$ cat src/rtl/contador_pkg.sv
// Shared definitions for the per-queue counter bank and its sweep controller.
package contador_pkg;

  localparam int NUM_CNT_DEF = 5;
  localparam int CNT_W_DEF   = 5;
  localparam int IDX_W_DEF   = 3;

  typedef enum logic [1:0] {
    ST_IDLE      = 2'd0,
    ST_WAIT_IDLE = 2'd1,
    ST_SELECT    = 2'd2,
    ST_CAPTURE   = 2'd3
  } state_t;

endpackage

$ cat src/rtl/contador_sweep_ctrl_wait_timer.sv
// Wait-for-idle timer: counts enabled cycles since the last clear and flags
// the cycle in which the TIMEOUT-th enabled cycle is reached (TIMEOUT=0 never expires).
module wait_timer #(
  parameter int TO_W    = 8,
  parameter int TIMEOUT = 200
) (
  input  logic clk,
  input  logic reset,
  input  logic clear_i,
  input  logic enable_i,
  output logic expire_o
);

  localparam logic [TO_W-1:0] LAST = (TIMEOUT == 0) ? '0 : TO_W'(TIMEOUT - 1);

  logic [TO_W-1:0] count_q, count_d;

  // NOTE: every variable gets a default at the top of always_comb so no path leaves it unassigned and a latch is never inferred.
  always_comb begin
    count_d = count_q;
    if (clear_i) begin
      count_d = '0;
    end else if (enable_i) begin
      count_d = count_q + TO_W'(1);
    end
  end

  // NOTE: state registers use non-blocking assignments so every flop samples pre-edge values, independent of block order.
  always_ff @(posedge clk) begin
    if (reset) begin
      count_q <= '0;
    end else begin
      count_q <= count_d;
    end
  end

  assign expire_o = (TIMEOUT != 0) && enable_i && (count_q == LAST);

endmodule

$ cat src/rtl/contador_sweep_ctrl.sv
// Sweep controller: waits for the counter bank to go quiet, then reads out every
// counter in index order as a stream of {rd_idx, rd_data} records.
module contador_sweep_ctrl
  import contador_pkg::*;
#(
  parameter int NUM_CNT = NUM_CNT_DEF,
  parameter int CNT_W   = CNT_W_DEF,
  parameter int IDX_W   = IDX_W_DEF,
  parameter int TO_W    = 8,
  parameter int TIMEOUT = 200
) (
  input  logic             clk,
  input  logic             reset,
  input  logic             req,
  input  logic             idle,
  input  logic [CNT_W-1:0] cuenta,
  output logic [IDX_W-1:0] idx,
  output logic             cnt_req,
  output logic             rd_valid,
  output logic [IDX_W-1:0] rd_idx,
  output logic [CNT_W-1:0] rd_data,
  output logic             busy,
  output logic             done,
  output logic             err_to
);

  localparam logic [IDX_W-1:0] LAST_IDX = IDX_W'(NUM_CNT - 1);

  state_t           state_q, state_d;
  logic [IDX_W-1:0] idx_q, idx_d;
  logic [IDX_W-1:0] rd_idx_q, rd_idx_d;
  logic [CNT_W-1:0] rd_data_q, rd_data_d;
  logic             rd_valid_q, rd_valid_d;
  logic             done_q, done_d;
  logic             err_to_q, err_to_d;
  logic             expire;

  // Timer restarts from zero on every entry into WAIT_IDLE.
  wait_timer #(
    .TO_W   (TO_W),
    .TIMEOUT(TIMEOUT)
  ) u_wait_timer (
    .clk     (clk),
    .reset   (reset),
    .clear_i (state_q != ST_WAIT_IDLE),
    .enable_i(state_q == ST_WAIT_IDLE),
    .expire_o(expire)
  );

  always_comb begin
    state_d    = state_q;
    idx_d      = idx_q;
    rd_idx_d   = rd_idx_q;
    rd_data_d  = rd_data_q;
    rd_valid_d = 1'b0;
    done_d     = 1'b0;
    err_to_d   = 1'b0;
    unique case (state_q)
      ST_IDLE: begin
        if (req) begin
          idx_d   = '0;
          state_d = idle ? ST_SELECT : ST_WAIT_IDLE;
        end
      end
      ST_WAIT_IDLE: begin
        // A late idle still beats an expiring timer in the same cycle.
        if (idle) begin
          state_d = ST_SELECT;
        end else if (expire) begin
          state_d  = ST_IDLE;
          err_to_d = 1'b1;
        end
      end
      ST_SELECT: begin
        state_d = idle ? ST_CAPTURE : ST_WAIT_IDLE;
      end
      ST_CAPTURE: begin
        rd_valid_d = 1'b1;
        rd_idx_d   = idx_q;
        rd_data_d  = cuenta;
        if (idx_q == LAST_IDX) begin
          state_d = ST_IDLE;
          done_d  = 1'b1;
        end else begin
          state_d = ST_SELECT;
          idx_d   = idx_q + IDX_W'(1);
        end
      end
      default: state_d = ST_IDLE;
    endcase
  end

  always_ff @(posedge clk) begin
    if (reset) begin
      state_q    <= ST_IDLE;
      idx_q      <= '0;
      rd_idx_q   <= '0;
      rd_data_q  <= '0;
      rd_valid_q <= 1'b0;
      done_q     <= 1'b0;
      err_to_q   <= 1'b0;
    end else begin
      state_q    <= state_d;
      idx_q      <= idx_d;
      rd_idx_q   <= rd_idx_d;
      rd_data_q  <= rd_data_d;
      rd_valid_q <= rd_valid_d;
      done_q     <= done_d;
      err_to_q   <= err_to_d;
    end
  end

  assign idx      = idx_q;
  assign cnt_req  = (state_q == ST_SELECT);
  assign busy     = (state_q != ST_IDLE);
  assign rd_valid = rd_valid_q;
  assign rd_idx   = rd_idx_q;
  assign rd_data  = rd_data_q;
  assign done     = done_q;
  assign err_to   = err_to_q;

endmodule

$ cat config.mk
export PLATFORM = asap7
export DESIGN_NAME = contador_sweep_ctrl
export DESIGN_NICKNAME = d
export VERILOG_FILES = /design/src/rtl/contador_pkg.sv /design/src/rtl/contador_sweep_ctrl_wait_timer.sv /design/src/rtl/contador_sweep_ctrl.sv
export SDC_FILE = /design/constraint.sdc
export NUM_CORES = 1
export LEC_CHECK = 0
export BUFFER_PORTS_ARGS = -buffer_cell BUFx4_ASAP7_75t_R
export CAP_MARGIN = 20
export CORE_UTILIZATION = 55
export CORNER = BC
export CTS_CLUSTER_DIAMETER = 20
export DETAILED_ROUTE_END_ITERATION = 10
export PLACE_DENSITY = 0.85
export SYNTH_ARGS = -nofsm -noshare
export SYNTH_HDL_FRONTEND = slang
export SYNTH_SLANG_ARGS = --single-unit
$ cat constraint.sdc
# times in ps, capacitances in fF
create_clock -name clk -period 230 [get_ports clk]
set_input_delay 34.5 -clock clk [delete_from_list [all_inputs] [get_ports clk]]
set_output_delay 34.5 -clock clk [all_outputs]
set_load 5 [all_outputs]
## After elaboration in Yosys (flattened, before gate mapping)

Index checks and enable logic that the tools add are counted.

- Divide/modulo/power cells: 0
- Bitwise logic cells: 2
- Add/sub/neg operators: 2
- Reductions and logical operators: 9
- Mux-type cells: 13
- Multipliers: 0
- Shifts and indexed selects: 0
- Eq/ne operators: 9
- Magnitude comparators: 0

Operators with widths:

| cell | number |
|---|---|
| 2-bit two-way mux | 6 |
| 8-bit by 1-bit adder with 8-bit output, second input constant | 1 |
| 8-bit == test, second input constant | 1 |
| 2-bit case mux with 4 select lines | 1 |
| 3-bit two-way mux | 2 |
| 3-bit case mux with 2 select lines | 1 |
| 2-bit == test, second input constant | 2 |
| 2-bit inequality test, second input constant | 2 |
| 2-bit nonzero test | 2 |
| 2-bit OR reduction | 2 |
| 3-bit by 1-bit adder with 3-bit output, second input constant | 1 |
| 3-bit == test, second input constant | 1 |
| 1-bit two-way mux | 3 |
| 3-bit inequality test, second input constant | 1 |
| 3-bit AND reduction | 1 |
| 3-bit OR reduction | 1 |
| 2-bit by 1-bit == test with 1-bit output, second input constant | 1 |
| 2-bit zero test | 1 |
| 2-bit by 1-bit inequality test with 1-bit output, second input constant | 1 |
| 1-bit NOT | 2 |
| 2-bit AND reduction | 1 |
| 1-bit logical AND | 1 |

- Memory bits (read-only): 0
- Bits in latches: 0
- Output and inout bits: 16
- Register bits: 24
- Bits of input ports: 9
- Word-level logic and storage cells: 43
- Memories: 0
- RAM bits: 0

## Logic depth before layout (Yosys ltp)

Gate-level depths: netlist (run 1).

- Depth in word-level cells: 5
- Mapped depth: 5
- Gate-level depth less buffers: 4

## Cells and area by module

From an unflattened synthesis (run 1), not the netlist that was laid out.

- Cell total of the unflattened synthesis: 129
- Area, all modules: 16.650 sq um

By module, submodules not included:

| module | sequential area each (sq um) | times used | area each (sq um) | cells an instance |
|---|---|---|---|---|
| contador_sweep_ctrl | 4.666 | 1 | 11.358 | 90 |
| wait_timer | 2.333 | 1 | 5.293 | 39 |

## Worst setup path before layout (run 1)

Ideal clock, no wire load.

- Path kind: flip-flop to flip-flop
- From: reg u_wait_timer.count_q[0]
- To: reg u_wait_timer.count_q[7]
- Required time: 215.1 ps
- Setup time: 14.9 ps
- Slack: 74.0 ps
- Cell stages (with the launch flop): 5
- Arrival: 141.0 ps
- Path through: DFFHQNx1 OR4x1 OR4x1 XNOR2x1 AND2x4

- Longest elaborated chain between the ends: 1

RTL lines:

| what | RTL line | source |
|---|---|---|
| start, declared | contador_sweep_ctrl_wait_timer.sv:16 | `logic [TO_W-1:0] count_q, count_d;` |
| start signal, assigned | contador_sweep_ctrl_wait_timer.sv:33 | `count_q <= count_d;` |
| 8-bit by 1-bit adder with 8-bit output | contador_sweep_ctrl_wait_timer.sv:24 | `count_d = count_q + TO_W'(1);` |

Every way passes these cells.
A chain may end at the register's enable or synchronous reset.

## Worst setup path after layout (run 1)

- From: reg state_q[1]
- To: out cnt_req

- Longest elaborated chain between the ends: 1

RTL lines:

| what | RTL line | source |
|---|---|---|
| start, declared | contador_sweep_ctrl.sv:29 | `state_t state_q, state_d;` |
| start signal, assigned | contador_sweep_ctrl.sv:103 | `state_q <= state_d;` |
| 2-bit == test | contador_sweep_ctrl.sv:114 | `assign cnt_req = (state_q == ST_SELECT);` |
| end, declared | contador_sweep_ctrl.sv:18 | `output logic cnt_req,` |

Every way passes these cells.

==> results of run 1 <==
worst max path at each step:
stage	from	endpoint	slack, ps
after floorplan	u_wait_timer.count_q[0]$_SDFFE_PP0P_	u_wait_timer.count_q[7]$_SDFFE_PP0P_	74
after global placement	state_q[0]$_SDFFE_PP0P_	idx[2]$_SDFFE_PP0P_	57
after detailed placement	state_q[0]$_SDFFE_PP0P_	idx[2]$_SDFFE_PP0P_	53
after CTS	state_q[1]$_SDFFE_PP0P_	cnt_req	18
after global routing	state_q[1]$_SDFFE_PP0P_	cnt_req	10
final	state_q[1]$_SDFFE_PP0P_	cnt_req	17
through the flow:
| stage | total power, mW | setup slack (ps) | hold slack, ps |
|---|---|---|---|
| floorplan | 0.197 | 74.0 | 29.2 |
| global placement | 0.209 | 56.8 | 47.8 |
| detailed placement | 0.209 | 52.8 | 48.1 |
| CTS | 0.279 | 18.0 | 7.02 |
| global route | 0.286 | 9.53 | 6.18 |
| finish | 0.277 | 17.0 | 7.20 |
state kept, by name, indices dropped and copies added (netlist names):
register / flops
rd_data: 5
idx: 3
rd_valid: 1
done: 1
state_q: 2
err_to: 1
rd_idx: 3
u_wait_timer.count_q: 8
logic make-up after synthesis:
group,count (synthesis)
XOR/XNOR,4
AO/OA/AOI/OAI,22
flip-flops,24
buffers and inverters,27
AND/OR/NAND/NOR,41
cells in the final DEF, fill, tap and decap left out, drive strengths merged:
| master | instances |
|---|---|
| AND2 | 8 |
| AND3 | 7 |
| AND4 | 2 |
| AND5 | 1 |
| AO21 | 2 |
| AO33 | 1 |
| AOI21 | 2 |
| AOI211 | 1 |
| BUF | 29 |
| DFFHQN | 24 |
| INV | 22 |
| NAND2 | 6 |
| NOR2 | 2 |
| OA21 | 6 |
| OA211 | 7 |
| OAI21 | 3 |
| OR2 | 1 |
| OR3 | 9 |
| OR4 | 5 |
| XNOR2 | 2 |
| XOR2 | 2 |
final cells by class:
cell class	count	area, um^2
multi-input combinational	67	6.94
clock buffer	4	0.335
inverter	22	0.962
timing repair buffer	25	2.54
fill	146	7.99
sequential	24	7.00
tap	38	1.11
power by group through the flow:
stage	clock, mW	sequential (mW)	combinational (mW)
2_1_floorplan	0	0.170	0.0270
3_3_place_gp	0	0.173	0.0356
3_5_place_dp	0	0.174	0.0358
4_1_cts	0.0756	0.167	0.0359
5_1_grt	0.0808	0.168	0.0372
6_report	0.0744	0.167	0.0357
worst max-delay path: stages (launching register included):
cell and delay [ps]:
DFFHQNx1 68, INVx1 25, AND2x2 25, BUFx4 23
metal layers:
layer  share of wire (%)  global-route usage, %
M2                    39                   13.7
M3                    49                   12.8
M4                   7.0                   1.38
M5                   4.5                   2.41
M6                     0                      0
M7                     0                      0
==> run_results.csv, run 1 <==
group,metric,value,unit
setup_path,reg2reg_slack,55,ps
timing,finalMaxSlewViolations,0,
power_and_ir_drop,internal-power,208,uW
routing,drtPass1Iterations,2,
setup_path,crit_path_end_kind,"primary output",
floorplan,die-height,7.27,um
synthesis,ys.flop_type,"DFFHQNx1",
routing,drc_errors,0,
setup_path,timing.rr.start,"state_q[0]$_SDFFE_PP0P_",
synthesis,syn-num-nets,127,
clock_tree,cts_root_buffer,"BUFx2",
routing,routed_wl,243,um
floorplan,core_area,26.9,um^2
routing,route.m4.wl,17,um
synthesis,yosys-top-cells-area,"DFFHQNx1 46%, INVx1 6.3%, OA211x2 5.3%",
synthesis,async_reset_ff_share,0,%
clock_tree,insertion_delay,35,ps
floorplan,rows,19,
global_route,gr-usage-all-layers,6.20,%
min_path,min_path_type,"in2reg",
routing,m3_length,118,um
clock_tree,post_cts.repair.setup_buffers,0,
setup_path,startpoint_type,"flop",
synthesis,yosysTopAreaCell,"DFFHQNx1",
synthesis,postSynthRegisterBits,24,
clock_tree,htreeDepth,1,
setup_path,crit_type,"reg2out",
setup_path,r2r_cells,4,
finish,finalNonFillerCells,180,
setup_path,crit_required,196,ps
power_and_ir_drop,p_sw,69.1,uW
routing,wl_m2,95,um
clock_tree,ctsResizeCount,0,
synthesis,synth_top_area_share,45.8,%
finish,syn2layout_area_growth,23.6,%
synthesis,synth_xor_area_share,4.29,%
timing,setup_viol,0,
power_and_ir_drop,p_leak,11.9,nW
setup_path,worst-endpoint-arrival,178,ps
finish,final_layout_size_suffix_gt1_share,38.7,%
synthesis,synth_simple_gate_area_share,24.7,%
placement,dpl.hpwl,198,um
min_path,holdCritStartpoint,"reset",
clock_tree,cts_tree,"built",
timing,fmax,4700,MHz
power_and_ir_drop,pwr-share-comb,12.9,%
power_and_ir_drop,p_per_area,14700,nW/um^2
timing,tightest_slew,77.1,ps
synthesis,syn_area,15.3,um^2
floorplan,die_area,52.9,um^2
placement,place.port_buffers,24,
setup_path,crit_path_max_fanout,12,
synthesis,synth_comb_area_leader,"simple AND/OR/NAND/NOR gates",
synthesis,synth_most_common_cell,"DFFHQNx1",
routing,antenna_left,0,
placement,place_inst,176,
synthesis,synth_warnings,1,
global_route,globalRouteOverflowTotal,0,
timing,tns,0,ps
min_path,hold_end,"idx[0]$_SDFFE_PP0P_",
floorplan,initial_core_util,56.9,%
placement,gp_congestion,0.459,
global_route,grt_pass1_wl,432,um
timing,period_minus_slack,213,ps
global_route,grt_pass1_vias,1027,
timing,period_share,92.6,%
finish,nNetsFinal,152,
job,max_cap_violations,0,
routing,vias_per_cell,5.78,
global_route,grt_max_degree,15,
floorplan,die-width,7.27,um
synthesis,syn-instance-count,118,
finish,diodes,0,
timing,rsz0062_at_grt,"no",
synthesis,synth_commonest_cells,"24 x DFFHQNx1, 22 x INVx1, 9 x OR3x1",
timing,hold_viol_final,0,
power_and_ir_drop,vdd_drop_max,8750,uV
synthesis,synth_compound_area_share,16.4,%
synthesis,yosysSeqAreaShare,45.8,%
setup_path,rr_endpoint,"idx[2]$_SDFFE_PP0P_",
placement,placed_area,18.5,um^2
routing,vias,1040,
routing,avgRoutedWirePerCell,1.35,um
synthesis,postSynthAreaPerCell,0.129,um^2
power_and_ir_drop,p_seq_share,60.3,%
clock_tree,clk_pin_slew,29,ps
clock_tree,clock_sinks,24,
run_status,run_status,"completed",
clock_tree,cts_buffer_depth,2,
synthesis,synth_cell_type_count,24,
power_and_ir_drop,switching_share,24.9,%
finish,final_area,18.9,um^2
min_path,whs_path_depth,2,
clock_tree,numCtsBuffers,3,
routing,first_iter_violations,30,
floorplan,io_pins,25,
timing,slew_headroom,75.9,%
clock_tree,ctsHoldBuffers,0,
power_and_ir_drop,clkPwrFrac,26.8,%
synthesis,synthAdderAreaFrac,0,%
timing,finalClockSkew,2.66,ps
finish,final_core_util,70.3,%
(Power assumes the default switching activity.)
==> run 2: changes to the inputs <==
MAX_ROUTING_LAYER = M5   (was unset)
==> run 2 against run 1 <==
Net effect: fmax is 0.46% higher; worst hold slack better by 0.18 ps; routed wire length is 3.3% higher; sequential share of layout area stayed put; cell count stayed put; core utilization stayed put; setup slack better by 0.98 ps; largest power group unchanged.
==> run_results.csv, run 2 (synthesized netlist as in run 1, its figures left out) <==
group,metric,value,unit
run_status,run_status,"completed",
setup_path,r2r_cells,4,
finish,largest_reg_flops,8,
clock_tree,post_cts.repair.setup_buffers,0,
clock_tree,insertion_delay,36,ps
timing,tns,0,ps
setup_path,crit_path_max_fanout,12,
floorplan,initial_core_util,56.9,%
clock_tree,clock_sinks,24,
timing,finalMaxSlewViolations,0,
global_route,globalRouteOverflowTotal,0,
routing,avgRoutedWirePerCell,1.39,um
timing,setup_viol,0,
timing,slew_headroom,76.1,%
timing,fmax,4720,MHz
routing,first_iter_violations,25,
setup_path,crit_type,"reg2out",
power_and_ir_drop,vdd_drop_max,6220,uV
setup_path,crit_required,196,ps
setup_path,worst-endpoint-arrival,178,ps
power_and_ir_drop,p_leak,11.9,nW
clock_tree,cts_tree,"built",
routing,antenna_left,0,
power_and_ir_drop,p_per_area,14700,nW/um^2
timing,finalClockSkew,2.77,ps
placement,placed_area,18.5,um^2
setup_path,path_delay_family,"flip-flops",
global_route,grt_pass1_wl,424,um
global_route,gr-usage-all-layers,8.24,%
finish,diodes,0,
global_route,grt_max_degree,15,
routing,drtPass1Iterations,2,
clock_tree,cts_root_buffer,"BUFx2",
setup_path,slowest_stage,"DFFHQNx1",
timing,hold_viol_final,0,
finish,nNetsFinal,152,
finish,syn2layout_area_growth,23.6,%
placement,dpl.hpwl,202,um
clock_tree,cts_buffer_depth,2,
clock_tree,htreeDepth,1,
setup_path,timing.rr.start,"state_q[0]$_SDFFE_PP0P_",
job,max_cap_violations,0,
floorplan,die-height,7.27,um
min_path,min_path_type,"in2reg",
routing,drc_errors,0,
global_route,use_m4,2.19,%
finish,final_layout_size_suffix_gt1_share,38.7,%
setup_path,crit_chain,"INVx1 > AND2x2 > BUFx4",
floorplan,rows,19,
timing,period_share,92.2,%
min_path,holdCritStartpoint,"reset",
finish,largest_register,"u_wait_timer.count_q",
global_route,use_m3,12.3,%
min_path,whs_path_depth,2,
routing,vias,1073,
global_route,busiest_layer,"M2",
finish,final_area,18.9,um^2
floorplan,io_pins,25,
timing,rsz0062_at_grt,"no",
setup_path,rr_endpoint,"idx[2]$_SDFFE_PP0P_",
floorplan,core_area,26.9,um^2
timing,period_minus_slack,212,ps
timing,holdWs,7.38,ps
routing,routed_wl,251,um
clock_tree,ctsResizeCount,0,
setup_path,reg2reg_slack,55,ps
clock_tree,clk_pin_slew,28,ps
setup_path,crit_path_end_kind,"primary output",
routing,vias_per_cell,5.96,
global_route,grt_pass1_vias,1004,
min_path,hold_end,"idx[0]$_SDFFE_PP0P_",
clock_tree,numCtsBuffers,3,
placement,place.port_buffers,24,
timing,tightest_slew,76.4,ps
floorplan,die_area,52.9,um^2
floorplan,die-width,7.27,um
global_route,grt_use_m2,13.8,%
finish,regArea,7.00,um^2
finish,final_cell_mix,"24 x DFFHQNx1, 24 x BUFx4, 22 x INVx1",
setup_path,startpoint_type,"flop",
placement,gp_congestion,0.491,
setup_path,crit_buf_inv,2,
finish,multiInputGateArea,6.94,um^2
clock_tree,ctsHoldBuffers,0,
setup_path,max_stage_delay,68,ps
finish,fill_cells,137,
[run 2: cell counts in the layout (fill, tap and decap cells not counted)]
No cell type changed its count.
[run 2: worst max-delay path by stage]
stage / from / endpoint / slack (ps) / depth (start not counted)
finish: state_q[1]$_SDFFE_PP0P_ / cnt_req / 18 / 3
global route: state_q[1]$_SDFFE_PP0P_ / cnt_req / 11 / 3
CTS: state_q[1]$_SDFFE_PP0P_ / cnt_req / 19 / 3
detailed placement: state_q[0]$_SDFFE_PP0P_ / idx[2]$_SDFFE_PP0P_ / 53 / 4
global placement: state_q[0]$_SDFFE_PP0P_ / idx[2]$_SDFFE_PP0P_ / 57 / 4
floorplan: u_wait_timer.count_q[0]$_SDFFE_PP0P_ / u_wait_timer.count_q[7]$_SDFFE_PP0P_ / 74 / 4
[run 2: layout make-up]
| class | count | share of cell area, % |
|---|---|---|
| Sequential cell | 24 | 37.1 |
| Tap cell | 38 | 5.87 |
| Inverter | 22 | 5.10 |
| Timing Repair Buffer | 25 | 13.4 |
| Clock buffer | 4 | 1.78 |
| Multi-Input combinational cell | 67 | 36.8 |
[run 2: per-layer routing]
layer  part of all wire, %  vias to the layer above  wire (um)
M6                       0                        0          0
M7                       0                        -          0
M3                      48                       58        121
M5                     4.8                        0         12
M1                       -                      439          -
M4                     8.4                       16         21
M2                      38                      560         95
[run 2: worst register-to-register path: stages (launching register included)]
cell and delay (ps):
DFFHQNx1 70, NOR2x1 36, BUFx3 24, AND4x1 23, OA21x2 16
[run 2: power breakdown]
group / switching [mW] / internal [mW] / leakage [nW] / total (mW)
registers: 0.00568 / 0.162 / 3.95 / 0.167
clock network: 0.0464 / 0.0283 / 0.217 / 0.0747
logic: 0.0174 / 0.0185 / 7.69 / 0.0359
[run 2: stage by stage]
| stage | std cells | worst slack (ps) | utilization (%) | power [mW] |
|---|---|---|---|---|
| after floorplan | 118 | 74.0 | - | 0.197 |
| after global placement | 176 | 56.8 | 69.0 | 0.209 |
| after global routing | 180 | 11.1 | 70.3 | 0.286 |
| after CTS | 180 | 18.9 | 70.3 | 0.278 |
| after detailed placement | 176 | 52.6 | 69.0 | 0.209 |
| final | 180 | 18.0 | 70.3 | 0.278 |
==> run 3: changes to the inputs <==
CTS_BUF_LIST = BUFx4_ASAP7_75t_R   (was unset)
PLACE_DENSITY = 0.78   (was 0.85)
==> run 3 against run 2 <==
Net effect: die area stayed put; fmax increased by 0.70%; flip-flop and latch count did not move; routed wire length up 3.2%; sequential power is essentially flat; clock power rose by 2%; clock-buffer cell count decreased by 1; critical path depth did not move; sequential share of layout area rose by 0.057 points; global-route usage rose by 0.091 points; critical endpoint unchanged.
==> run_results.csv, run 3 (synthesized netlist as in run 1, its figures left out) <==
group,metric,value,unit
placement,dp_slack,49.5,ps
power_and_ir_drop,vdd_drop_max,6060,uV
placement,placed_area,18.5,um^2
finish,final_layout_size_suffix_gt1_share,38.3,%
timing,holdWs,4.84,ps
setup_path,crit_path_max_fanout,12,
power_and_ir_drop,p_leak,11.9,nW
global_route,grt_max_degree,14,
clock_tree,clk_pin_slew,18,ps
finish,finalNonFillerCells,179,
floorplan,initial_core_util,56.9,%
timing,finalClockSkew,1.96,ps
routing,vias_per_cell,5.93,
setup_path,crit_path_end_kind,"primary output",
timing,rsz0062_at_grt,"no",
floorplan,die_area,52.9,um^2
clock_tree,post_cts.repair.setup_buffers,0,
finish,final_cell_mix,"27 x BUFx4, 24 x DFFHQNx1, 22 x INVx1",
finish,final_common_cell,"BUFx4",
finish,syn2layout_area_growth,23.4,%
finish,regArea,7.00,um^2
timing,tightest_slew,68.4,ps
timing,hold_viol_final,0,
setup_path,crit_type,"reg2out",
routing,first_iter_violations,31,
routing,drtPass1Iterations,2,
clock_tree,cts_tree,"built",
clock_tree,insertion_delay,39,ps
placement,place_inst,176,
floorplan,core_area,26.9,um^2
placement,place.port_buffers,24,
setup_path,crit_required,196,ps
global_route,gr-usage-all-layers,8.33,%
routing,avgRoutedWirePerCell,1.45,um
global_route,use_m4,2.03,%
finish,largest_reg_flops,8,
global_route,grt_pass1_wl,433,um
finish,diodes,0,
timing,slew_headroom,78.6,%
floorplan,die-height,7.27,um
timing,tns,0,ps
finish,multiInputGateArea,6.94,um^2
clock_tree,numCtsBuffers,3,
placement,gp_congestion,0.530,
global_route,use_m3,12.0,%
clock_tree,cts_root_buffer,"BUFx4",
global_route,grt_use_m2,14.3,%
placement,dpl.hpwl,208,um
power_and_ir_drop,p_per_area,14900,nW/um^2
finish,fill_cells,140,
routing,routed_wl,259,um
global_route,busiest_layer,"M2",
finish,largest_register,"u_wait_timer.count_q",
timing,period_minus_slack,211,ps
finish,nNetsFinal,152,
global_route,grt_pass1_vias,986,
power_and_ir_drop,p_total,280,uW
clock_tree,htreeDepth,1,
routing,vias,1062,
clock_tree,ctsResizeCount,0,
setup_path,startpoint_type,"flop",
timing,setup_slack,19.5,ps
clock_tree,cts_buffer_depth,2,
run_status,run_status,"completed",
floorplan,io_pins,25,
min_path,min_path_type,"in2reg",
timing,period_share,91.5,%
job,max_cap_violations,0,
clock_tree,clock_sinks,24,
timing,setup_viol,0,
timing,finalMaxSlewViolations,0,
floorplan,die-width,7.27,um
routing,antenna_left,0,
global_route,globalRouteOverflowTotal,0,
finish,final_core_util,70.2,%
floorplan,rows,19,
routing,drc_errors,0,
clock_tree,ctsHoldBuffers,0,
finish,final_area,18.9,um^2
timing,fmax,4750,MHz
setup_path,worst-endpoint-arrival,176,ps
run 3: cell count changes in the layout (fill, tap and decap cells not counted):
| cell | previous run | this run |
|---|---|---|
| BUFx4f | 1 | 0 |
| BUFx2 | 3 | 0 |
| BUFx4 | 24 | 27 |
run 3: cell type report:
type	instances	area share, %
well taps	38	5.88
repair buffers	25	13.5
clock buffers	3	1.62
multi-input cells	67	36.8
inverters	22	5.10
flip-flops and latches	24	37.1
run 3: path summary, 6_finish.rpt:
path                                                           start                                    to  slack [ps]  cells past startpoint
worst max-delay path                         state_q[1]$_SDFFE_PP0P_                               cnt_req          19                      3
worst min-delay path                                           reset                   idx[0]$_SDFFE_PP0P_           5                      2
worst max register to register               state_q[1]$_SDFFE_PP0P_                   idx[1]$_SDFFE_PP0P_          54                      4
worst min register to register  u_wait_timer.count_q[2]$_SDFFE_PP0P_  u_wait_timer.count_q[2]$_SDFFE_PP0P_          49                      2
run 3: worst max-delay path: stages, from the launching register on:
cell and delay, ps:
DFFHQNx1 65, INVx1 24, AND2x2 24, BUFx4 22
run 3: layer usage:
metal | wire length [um] | part of all wire [%]
M7 | 0 | 0
M6 | 0 | 0
M4 | 26 | 10
M3 | 116 | 45
M5 | 12 | 4.6
M2 | 104 | 40
run 3: where the power goes:
group          switching, mW  internal, mW  leakage [nW]
sequential           0.00396         0.162          3.95
combinational         0.0192        0.0190          7.70
clock                 0.0445        0.0317         0.228
total                 0.0676         0.213          11.9
